## src/rtl/up_down_counter_mod.sv

```systemverilog
// Parametrised up/down counter: modulus, step, wrap/saturate, load,
// terminal-count pulse and sticky overflow/underflow flags.
module up_down_counter_mod #(
   parameter int WIDTH     = 5,
   parameter int MAX_VAL   = 2**WIDTH-1,
   parameter int STEP      = 1,
   parameter bit SATURATE  = 1'b0,
   parameter int RESET_VAL = 0
) (
   input  logic             clk,
   input  logic             reset,
   input  logic             en,
   input  logic             ctrl,
   input  logic             load,
   input  logic [WIDTH-1:0] load_val,
   input  logic             clr_flags,
   output logic [WIDTH-1:0] counter_out,
   output logic             tc,
   output logic             ovf_sticky,
   output logic             unf_sticky
);

   if (WIDTH < 1 || MAX_VAL < 1 || MAX_VAL >= 2**WIDTH ||
       STEP < 1 || STEP > MAX_VAL ||
       RESET_VAL < 0 || RESET_VAL > MAX_VAL) begin : g_param_err
      $error("up_down_counter_mod: illegal parameter set");
   end

   // Arithmetic is done one bit wider so no carry/borrow is lost before compare.
   localparam logic [WIDTH:0]   MAX_W  = (WIDTH+1)'(MAX_VAL);
   localparam logic [WIDTH:0]   MOD_W  = (WIDTH+1)'(MAX_VAL + 1);
   localparam logic [WIDTH:0]   STEP_W = (WIDTH+1)'(STEP);
   localparam logic [WIDTH-1:0] RST_W  = WIDTH'(RESET_VAL);

   logic [WIDTH-1:0] cnt_q, cnt_d;
   logic             tc_q, tc_d;
   logic             ovf_q, ovf_d;
   logic             unf_q, unf_d;

   logic [WIDTH:0]   cnt_w;
   logic [WIDTH:0]   sum_w;
   logic [WIDTH:0]   load_w;
   logic             up_ovf;
   logic             dn_unf;
   logic [WIDTH-1:0] up_val;
   logic [WIDTH-1:0] dn_val;
   logic [WIDTH-1:0] ld_val;

   always_comb begin
      cnt_w  = {1'b0, cnt_q};
      sum_w  = cnt_w + STEP_W;
      load_w = {1'b0, load_val};
      up_ovf = sum_w > MAX_W;
      dn_unf = cnt_w < STEP_W;

      if (!up_ovf)
         up_val = WIDTH'(sum_w);
      else if (SATURATE)
         up_val = WIDTH'(MAX_W);
      else
         up_val = WIDTH'(sum_w - MOD_W);

      if (!dn_unf)
         dn_val = WIDTH'(cnt_w - STEP_W);
      else if (SATURATE)
         dn_val = '0;
      else
         dn_val = WIDTH'(cnt_w + MOD_W - STEP_W);

      ld_val = (load_w > MAX_W) ? WIDTH'(MAX_W) : load_val;
   end

   // A new wrap/clamp event in the same cycle as clr_flags leaves the flag set.
   always_comb begin
      cnt_d = cnt_q;
      tc_d  = 1'b0;
      ovf_d = ovf_q & ~clr_flags;
      unf_d = unf_q & ~clr_flags;
      if (reset) begin
         cnt_d = RST_W;
         ovf_d = 1'b0;
         unf_d = 1'b0;
      end else if (load) begin
         cnt_d = ld_val;
      end else if (en && !ctrl) begin
         cnt_d = up_val;
         if (up_ovf) begin
            tc_d  = 1'b1;
            ovf_d = 1'b1;
         end
      end else if (en && ctrl) begin
         cnt_d = dn_val;
         if (dn_unf) begin
            tc_d  = 1'b1;
            unf_d = 1'b1;
         end
      end
   end

   always_ff @(posedge clk) begin
      cnt_q <= cnt_d;
      tc_q  <= tc_d;
      ovf_q <= ovf_d;
      unf_q <= unf_d;
   end

   assign counter_out = cnt_q;
   assign tc          = tc_q;
   assign ovf_sticky  = ovf_q;
   assign unf_sticky  = unf_q;

endmodule

```

## config.mk

```make
export PLATFORM = ihp-sg13g2
export DESIGN_NAME = up_down_counter_mod
export DESIGN_NICKNAME = d
export VERILOG_FILES = /design/src/rtl/up_down_counter_mod.sv
export SDC_FILE = /design/constraint.sdc
export NUM_CORES = 1
export LEC_CHECK = 0
export ABC_AREA = 1
export BUFFER_PORTS_ARGS = -buffer_cell sg13g2_buf_2
export CORE_AREA = 24 24 87 90
export DETAILED_ROUTE_END_ITERATION = 10
export DIE_AREA = 0 0 111 114
export GPL_TIMING_DRIVEN = 0
export MAX_ROUTING_LAYER = Metal4
export PLACE_DENSITY = 0.45
export SLEW_MARGIN = 20
export SYNTH_ARGS = -nofsm -noshare
export SYNTH_HDL_FRONTEND = slang
export SYNTH_SLANG_ARGS = --single-unit
```

## constraint.sdc

```tcl
create_clock -name clk -period 0.8 [get_ports clk]
set_input_delay 0.08 -clock clk [delete_from_list [all_inputs] [get_ports clk]]
set_output_delay 0.08 -clock clk [all_outputs]
set_load 0.05 [all_outputs]
```

* Word level (Yosys, flattened, before mapping)
Index checks and enable logic that the tools add are counted.
** Cells by class
- Muxes and demuxes :: 16
- Add/sub/neg operators :: 5
- Bitwise gates (word level) :: 3
- Multipliers :: 0
- Equality and inequality tests :: 0
- Reduce and logical (&&, ||, !) cells :: 5
- Order comparisons :: 2
- Shift operators :: 0
- Div/mod/pow operators :: 0
** Operator list (number)
- $mux 5 :: 5
- $sub 5x1->5 const B :: 3
- $mux 1 :: 11
- $add 5x1->6 const B :: 1
- $gt 6x5->1 const B :: 1
- $add 5x1->5 const B :: 1
- $lt 5x1->1 const B :: 1
- $reduce_bool 3->1 :: 1
- $and 1x1->1 :: 2
- $logic_and 1x1->1 :: 2
- $reduce_or 2->1 :: 1
- $logic_not 1->1 :: 1
- $not 1->1 :: 1
** Word-level totals
- Bits in writable memories :: 0
- Latch bits :: 0
- Input bits :: 11
- Memory bits (read-only) :: 0
- Flip-flop bits (word level) :: 8
- Memories :: 0
- Word-level logic and storage cells :: 35

* Longest topological paths before layout
Gate-level depths: netlist of the first run.
- Word-level depth :: 6
- Depth in mapped cells :: 9

* Worst setup path before layout of the first run
No wires, ideal clock.
- Path type :: register to register
- From :: register cnt_q[0], in the netlist counter_out[0]
- To :: register cnt_q[4], in the netlist counter_out[4]
- Setup slack :: -163 ps
- Arrival :: 846 ps
- Required time :: 683 ps
- Cell stages (with the launch flop) :: 9
- Cell sequence :: dfrbpq_1 nand2_2 nor2_2 nand2_2 nand2_2 nand2_1 nand2_1 nor2b_1 nor2_1
** Between the ends
- Word-level cells in the longest chain between the ends :: 6
- Elaborated cells between the ends (all ways) :: 12
- Classes of those cells :: add/sub: 5; order compare: 2; mux: 5
** Ends and longest elaborated chain
- start, declared :: RTL line 35 : logic [WIDTH-1:0] cnt_q, cnt_d;
- start signal, assigned :: RTL line 101 : cnt_q <= cnt_d;
- $add 5x1->5 :: RTL line 68 : dn_val = WIDTH'(cnt_w + MOD_W - STEP_W);
- $sub 5x1->5 :: RTL line 68
- $mux 5 :: RTL line 63 : if (!dn_unf)
- $mux 5 :: RTL line 91 : end else if (en && ctrl) begin
- $mux 5 * :: RTL line 85 : end else if (en && !ctrl) begin
- $mux 5 * :: RTL line 83 : end else if (load) begin
Every way passes the cells marked *; elsewhere a longest branch is shown, timed or not. The select of a mux whose other input is x is not followed.
A chain may end at the register's enable or synchronous reset.

* Final worst setup path of the first run
- From :: register cnt_q[1], in the netlist counter_out[1]
- To :: register tc_q, in the netlist tc
** Between the ends
- Word-level cells in the longest chain between the ends :: 4
- Elaborated cells between the ends (all ways) :: 7
- Classes of those cells :: add/sub: 1; order compare: 2; mux: 4
** Ends and longest elaborated chain
- $add 5x1->6 / $lt 5x1->1 (equally long branches) :: RTL line 51, 54
- $gt 6x5->1 / $mux 1 (equally long branches) :: RTL line 53, 93
- $mux 1 (on tied branches) :: RTL line 87, 91
- $mux 1 * :: RTL line 85
- end signal, assigned :: RTL line 102 : tc_q <= tc_d;
- end, declared :: RTL line 36 : logic tc_q, tc_d;
Every way passes the cells marked *; elsewhere a longest branch is shown, timed or not.

==> metrics, run 1 <==
PortBufs=18; Clock Pin Slew Worst Setup and Hold Paths=0.06 ns; kind of critical path=register to register; Gate power share=19.5%; Post-Place Cell Area=0.00113 mm²; setup ws final=-0.0571 ns; crit path launch=counter_out[1]; r2r endpoint=tc; worst hold path type=input pin to register; clock group share of total power=19.7%; DRC=0; antenna violations before repair=0; drt first-iter violations=48; Final Cycle Share=107%; Yosys warning total=1; pin count of the biggest net entering global routing=9; GP Congestion=0.612; crit-path max FO=3; Power, Total=0.955 mW; I/O pin cnt=19; hold path startpoint=reset; Clock Latency Late Sink=0.16 ns; GR Overflow Total=0; Crit path required time=0.84 ns; pre-CTS WS=-0.0446 ns; clock buffer count from CTS=3; outcome=complete, but fails checks; die area=0.0127 mm²; violated checks=setup timing; Pleak=159 nW; first-pass GRT wire length=3450 µm; Via density=5.04; P&R area growth vs syn=40.8%; worst path cell trace=nor2_2, nand3_1, or4_2, a21oi_2; max-fanout violation count=0; slowest stage cell, crit path=or4_2; WP buf/inv=0; Clock Path Buffers=2; Diodes inserted=0; setup TNS=-0.161 ns; crit start category=register; Final Util=33.6%; footprint of the multi-input gates=466 µm²; die height=114 µm; switching pwr=0.227 mW; vias in the first global route=577; register area share after synthesis=43.2%; Cells after DPL=93; row cnt=16; TritonCTS clock tree=built; GRT Total Usage=3.64%; max-slew violation count=0; Detail Route Antenna Nets=0; hold_ws=0.113 ns; Setup crit end=tc; RSZ-0062 raised after global routing=yes; worst vdd ir=5.07 mV; Worst setup EP type=register; FF-to-FF path depth=4; CTS root buffer=buf_2; die width=111 µm; delay-heaviest family, CP=simple AND/OR/NAND/NOR gates; Internal Power=0.728 mW; Sequential Power Share=60.8%; fillers=278; final setup vio count=3; ratio of cells with drive above 1 in the final layout=38.5%; num tapcells=0; Routed WL=2220 µm; fin nets=121; mapped cell area=907 µm²; final instance area=0.00128 mm²; Initial Util=23.9%; Final Hold Vio Count=0; FF+latch area=401 µm²; CP peak stage delay=0.28 ns; Gate Count Post-Synth=68; Hold Buf Count CTS=0; Max Cap Viol=0; PwrDens=748 mW/mm²; reg2reg start=counter_out[1]; clk sinks=8; Mean Syn Cell Area=13.3 µm²; Worst Tran Pin Value=0.257 ns; Setup Skew=0.00517 ns; Arr. time, crit path=0.90 ns; Worst path depth=4; drt wl/cell=20.4 µm; H-tree Lvls=1; FF+latch count, synth=8; DRT Pass-1 Iters=4; Post-Layout Cell Count=109; most frequent cells in the layout=buf_2, nand2_1, buf_1; sw frac=23.8%; CORE AREA=0.00380 mm²; Worst Hold Depth=2; vias=549; crit path time final=0.857 ns; fmax=1170 MHz; commonest non-fill, non-tap cell in the layout=buf_2; Cell variety after synth=17; Slew headroom=89.8%; Worst R2R Setup Slack=-0.06 ns
## routing by layer
| layer | up-vias | track usage, % | routed length (µm) |
|---|---|---|---|
| Metal1 | 304 | - | - |
| Metal2 | 230 | 5.94 | 1160 |
| Metal3 | 15 | 4.63 | 993 |
| Metal4 | 0 | 0 | 65 |
| Metal5 | - | - | 0 |
## registers in the layout (all words and copies together) (netlist names)
signal and flops:
counter_out 5, tc 1, unf_sticky 1, ovf_sticky 1
## synth_stat cells, drive strengths merged
master  count  area share [%]
a21oi       7             7.0
inv        10             6.6
o21ai       1             1.0
nor3        2             2.0
tiehi       1            0.80
xnor2       1             1.6
nor2b       1             1.0
or4         1             1.8
nand2      16              14
a22oi       5             6.0
nand3       6             6.0
nand3b      1             1.4
dfrbpq      8              43
nor2        8             7.2
## worst min-delay path by stage
| stage | end | slack [ns] |
|---|---|---|
| after floorplan | counter_out[0] | 0.13 |
| after global placement | ovf_sticky | 0.28 |
| after detailed placement | ovf_sticky | 0.28 |
| after CTS | ovf_sticky | 0.11 |
| after global routing | tc | 0.11 |
| final | unf_sticky | 0.11 |
## repair_timing
| item | CTS | global route |
|---|---|---|
| setup buffers | 6 | 7 |
| endpoints found under the setup margin | 3 | 7 |
| pin swaps | 2 | 11 |
| resized for setup | 2 | 6 |
| hold endpoints to repair | 0 | 0 |
## power by group through the flow
stage / sequential [mW] / combinational, mW / clock, mW
global route: 0.582 / 0.207 / 0.218
global placement: 0.591 / 0.160 / 0
floorplan: 0.622 / 0.0722 / 0
detailed placement: 0.591 / 0.161 / 0
finish: 0.581 / 0.187 / 0.188
CTS: 0.581 / 0.172 / 0.194
## logic make-up (layout without fill, tap and decap cells)
family	after synthesis	after routing	share of synthesized area (%)
simple gates	35	35	33.8
compound gates	13	13	14.0
buf+inv	10	44	6.60
flops	8	8	43.2
other cells	1	8	0.800
xor+xnor	1	1	1.60
## layout make-up
class	instances	share of cell area [%]
clock buffer	4	2.70
inverter	10	5.11
timing repair buffer	30	19.7
sequential	8	31.4
tie	8	4.55
multi-input combinational	49	36.5
Note: power is estimated with default switching activity, not from simulation.
==> run 2, diff against run 1 <==
- PLACE_DENSITY: 0.45 -> default
- TNS_END_PERCENT: default -> 30
- clock period: 0.8 -> 1 ns (I/O delays scaled with it)
==> run 2 against run 1 <==
  * The flow now finishes without violations
  * Count of clock-buffer cells in the layout fell by 1
  * Sequential power fell by 20%
  * Critical path type unchanged
  * Core utilization fell by 3.4 points
  * Die area did not move
  * Combinational power fell by 33%
  * Largest cell class unchanged
  * Cell area fell by 10%
  * Worst hold slack improved by 0.013 ns
  * Clock power fell by 34%
==> metrics, run 2 (synthesis gave the netlist of run 1 again) <==
Clock Path Buffers=2 (unchanged); antenna violations before repair=0 (unchanged); first-pass GRT wire length=3130 µm (was 3450 µm); Worst Tran Pin Value=0.234 ns (was 0.257 ns); vias in the first global route=527 (was 577); crit-path max FO=5 (was 3); num tapcells=0 (unchanged); Pleak=167 nW (was 159 nW); max-slew violation count=0 (unchanged); TritonCTS clock tree=built (unchanged); Arr. time, crit path=0.90 ns (about the same); delay-heaviest family, CP=simple AND/OR/NAND/NOR gates (unchanged); Post-Layout Cell Count=96 (was 109); PwrDens=622 mW/mm² (was 748 mW/mm²); Worst setup EP type=register (unchanged); postcts setup bufs=0 (was 6); worst hold path type=input pin to register (unchanged); clock buffer count from CTS=3 (unchanged); Routed WL=1950 µm (was 2220 µm); drt first-iter violations=50 (was 48); outcome=finished clean (was complete, but fails checks); DRC=0 (unchanged); fillers=280 (was 278); Detail Route Antenna Nets=0 (unchanged); crit path time final=0.877 ns (was 0.857 ns); Final Hold Vio Count=0 (unchanged); slowest stage cell, crit path=dfrbpq_1 (was or4_2); RSZ-0062 raised after global routing=no (was yes); hold_ws=0.126 ns (was 0.113 ns); H-tree Lvls=1 (unchanged); die height=114 µm (unchanged); worst path cell trace=nor2_2, nand3_1, or4_2, a21oi_1 (was nor2_2, nand3_1, or4_2, a21oi_2); final setup vio count=0 (was 3); GR Overflow Total=0 (unchanged); GRT Total Usage=3.32% (was 3.64%); fin nets=109 (was 121); DRT Pass-1 Iters=4 (unchanged); Via density=4.95 (was 5.04); row cnt=16 (unchanged); die width=111 µm (unchanged); Post-CTS Resized=0 (was 2); Setup Skew=0.00148 ns (was 0.00517 ns); Slew headroom=90.6% (was 89.8%); CORE AREA=0.00380 mm² (unchanged); vias=475 (was 549); Final Cycle Share=87.7% (was 107%); Crit path required time=1.02 ns (was 0.84 ns); most frequent cells in the layout=buf_2, nand2_1, inv_1 (was buf_2, nand2_1, buf_1); Max Cap Viol=0 (unchanged); ratio of cells with drive above 1 in the final layout=30.2% (was 38.5%); Power, Total=0.714 mW (was 0.955 mW); wire length on Metal2=939 µm (was 1160 µm); CP peak stage delay=0.23 ns (was 0.28 ns); fmax=1140 MHz (was 1170 MHz); Clock Latency Late Sink=0.15 ns (was 0.16 ns); setup TNS=0 ns (was -0.161 ns); pin count of the biggest net entering global routing=9 (unchanged); hpwl dp=1670 µm; Diodes inserted=0 (unchanged); P&R area growth vs syn=26.6% (was 40.8%); crit start category=register (unchanged); commonest non-fill, non-tap cell in the layout=buf_2 (unchanged); GP Congestion=0.629 (was 0.612); Metal3 Wirelength=999 µm (was 993 µm); Hold Buf Count CTS=0 (unchanged); clk sinks=8 (unchanged); WP buf/inv=0 (unchanged); I/O pin cnt=19 (unchanged); PortBufs=18 (unchanged); Cells after DPL=93 (unchanged); Clock Pin Slew Worst Setup and Hold Paths=0.05 ns (was 0.06 ns); CTS root buffer=buf_2 (unchanged); Metal4 wire len=13 µm (was 65 µm); die area=0.0127 mm² (unchanged); Initial Util=23.9% (unchanged); kind of critical path=register to register (unchanged); worst vdd ir=2.76 mV (was 5.07 mV); max-fanout violation count=0 (unchanged); drt wl/cell=20.3 µm (was 20.4 µm); max FFs per register=5 (unchanged)
-- run 2: power breakdown --
group          switching (mW)  internal [mW]  total (mW)
registers              0.0126          0.451       0.463
logic                  0.0799         0.0458       0.126
clock network          0.0657         0.0592       0.125
total                   0.158          0.556       0.714
-- run 2: per-layer routing --
metal,vias up,part of all wire [%],global-route usage [%]
Metal1,279,-,-
Metal3,5,51,4.43
Metal5,-,0,-
Metal4,0,0.67,0
Metal2,191,48,5.13
-- run 2: final cells by class --
cell class / instances / area [µm²] / share of cell area [%]
multi-input combinational: 49 / 448 / 39.0
sequential: 8 / 392 / 34.1
timing repair buffer: 18 / 163 / 14.2
inverter: 10 / 59.9 / 5.21
tie: 8 / 58.1 / 5.06
clock buffer: 3 / 27.2 / 2.37
-- run 2: metrics by stage --
step           utilization, %  setup WS, ns  instance area (µm²)
2_1_floorplan               -        0.0366                  958
3_3_place_gp             29.5         0.156                 1120
3_5_place_dp             29.5         0.135                 1120
4_1_cts                  30.2         0.112                 1150
5_1_grt                  30.2        0.0382                 1150
6_report                 30.2         0.123                 1150
-- run 2: final timing paths --
kind	slack (ns)	endpoint	startpoint	cells past startpoint
max	0.12	tc	counter_out[0]	4
min	0.13	counter_out[1]	reset	2
max reg2reg	0.12	tc	counter_out[0]	4
min reg2reg	0.31	unf_sticky	unf_sticky	2
-- run 2: worst reg2reg max path, stage delays in order, from the launching register on --
cell	delay [ns]
dfrbpq_1	0.23
nor2_2	0.09
nand3_1	0.11
or4_2	0.23
a21oi_1	0.09
==> run 3, diff against run 2 <==
- CELL_PAD_IN_SITES_DETAIL_PLACEMENT: default -> 1
- CELL_PAD_IN_SITES_GLOBAL_PLACEMENT: default -> 1
- PLACE_DENSITY_LB_ADDON: default -> 0.08
==> run 3 against run 2 <==
  * Non-clock buffer count stayed put
  * Global-route usage is 0.24 points higher
  * Largest power group unchanged
  * Critical endpoint is now unf_sticky
  * Fmax is 1.8% lower
  * Count of clock-buffer cells in the layout stayed put
  * Critical path type unchanged
  * Die area stayed put
==> metrics, run 3 (synthesis gave the netlist of run 1 again) <==
postcts setup bufs=0 (unchanged); hold path startpoint=reset (unchanged); wire length on Metal2=1230 µm (was 939 µm); Routed WL=2200 µm (was 1950 µm); first-pass GRT wire length=3310 µm (was 3130 µm); max-slew violation count=0 (unchanged); Final Util=30.2% (unchanged); Cells after DPL=93 (unchanged); Pleak=158 nW (was 167 nW); worst path cell trace=nor2_2, nand3_1, or4_2, a21oi_1 (unchanged); PwrDens=631 mW/mm² (was 622 mW/mm²); Clock Pin Slew Worst Setup and Hold Paths=0.06 ns (was 0.05 ns); setup TNS=0 ns (unchanged); Clock Latency Late Sink=0.16 ns (was 0.15 ns); Initial Util=23.9% (unchanged); RSZ-0062 raised after global routing=no (unchanged); antenna violations before repair=0 (unchanged); Hold Buf Count CTS=0 (unchanged); max-fanout violation count=0 (unchanged); setup ws final=0.107 ns (was 0.123 ns); drt first-iter violations=33 (was 50); Worst setup EP type=register (unchanged); outcome=finished clean (unchanged); drt wl/cell=23.0 µm (was 20.3 µm); worst vdd ir=5.11 mV (was 2.76 mV); GRT Total Usage=3.56% (was 3.32%); crit start category=register (unchanged); Metal3 Wirelength=975 µm (was 999 µm); GR Overflow Total=0 (unchanged); I/O pin cnt=19 (unchanged); ratio of cells with drive above 1 in the final layout=30.2% (unchanged); Worst Tran Pin Value=0.261 ns (was 0.234 ns); row cnt=16 (unchanged); Crit path required time=1.03 ns (was 1.02 ns); max FFs per register=5 (unchanged); TritonCTS clock tree=built (unchanged); CTS root buffer=buf_2 (unchanged); die area=0.0127 mm² (unchanged); CORE AREA=0.00380 mm² (unchanged); PortBufs=18 (unchanged); most frequent cells in the layout=buf_2, nand2_1, inv_1 (unchanged); Arr. time, crit path=0.92 ns (was 0.90 ns); crit-path max FO=5 (unchanged); Diodes inserted=0 (unchanged); clk sinks=8 (unchanged); Final Hold Vio Count=0 (unchanged); crit path time final=0.893 ns (was 0.877 ns); Power, Total=0.724 mW (was 0.714 mW); GP Congestion=0.602 (was 0.629); Setup Skew=0.00762 ns (was 0.00148 ns); P&R area growth vs syn=26.6% (unchanged); fin nets=109 (unchanged); hpwl dp=1860 µm (was 1670 µm); crit path launch=counter_out[0] (unchanged); num tapcells=0 (unchanged); Metal4 wire len=0 µm (was 13 µm); fmax=1120 MHz (was 1140 MHz); pre-CTS WS=0.122 ns (was 0.135 ns); Final Cycle Share=89.3% (was 87.7%); H-tree Lvls=1 (unchanged); die width=111 µm (unchanged); vias=471 (was 475); die height=114 µm (unchanged); Detail Route Antenna Nets=0 (unchanged); final setup vio count=0 (unchanged); pin count of the biggest net entering global routing=9 (unchanged); Clock Path Buffers=2 (unchanged); Slew headroom=89.6% (was 90.6%); clock buffer count from CTS=3 (unchanged); DRC=0 (unchanged); Post-Layout Cell Count=96 (unchanged); vias in the first global route=522 (was 527); kind of critical path=register to register (unchanged); commonest non-fill, non-tap cell in the layout=buf_2 (unchanged); Max Cap Viol=0 (unchanged); slowest stage cell, crit path=or4_2 (was dfrbpq_1); reg2reg start=counter_out[0] (unchanged); CP peak stage delay=0.24 ns (was 0.23 ns); Post-CTS Resized=0 (unchanged); Via density=4.91 (was 4.95); worst hold path type=input pin to register (unchanged); DRT Pass-1 Iters=3 (was 4)
-- run 3: cell counts in the layout (fill, tap and decap cells not counted) --
Identical to the previous run, type by type.
-- run 3: layout make-up --
type | instances | area (µm²)
Clock buffer | 3 | 27.2
Tie cell | 8 | 58.1
Timing Repair Buffer | 18 | 163
Sequential cell | 8 | 392
Multi-Input combinational cell | 49 | 448
Inverter | 10 | 59.9
Fill cell | 311 | 2650
-- run 3: layer usage --
metal / GRT usage, % / vias to the layer above / share of wire [%]
Metal1: - / 279 / -
Metal4: 0 / 0 / 0
Metal3: 4.23 / 0 / 44
Metal5: - / - / 0
Metal2: 6.21 / 192 / 56
-- run 3: path summary, 6_finish.rpt --
check | slack (ns) | endpoint | depth (start not counted)
min | 0.13 | counter_out[0] | 2
max reg2reg | 0.11 | unf_sticky | 4
max | 0.11 | unf_sticky | 4
min reg2reg | 0.31 | unf_sticky | 2
-- run 3: critical path: cells and delay by family (launching register included) --
kind / cells / cell delay, ns
AO/OA/AOI/OAI: 1 / 0.08
flip-flops: 1 / 0.23
AND/OR/NAND/NOR: 3 / 0.46
-- run 3: power breakdown --
group / internal, mW / switching [mW]
Clock: 0.0595 / 0.0752
Sequential: 0.450 / 0.0122
Combinational: 0.0458 / 0.0814
Total: 0.555 / 0.169
-- run 3: through the flow --
step           area, µm²  hold slack (ns)
6_report            1150            0.126
5_1_grt             1150            0.128
4_1_cts             1150            0.128
3_5_place_dp        1120            0.298
3_3_place_gp        1120            0.292
2_1_floorplan        958            0.153
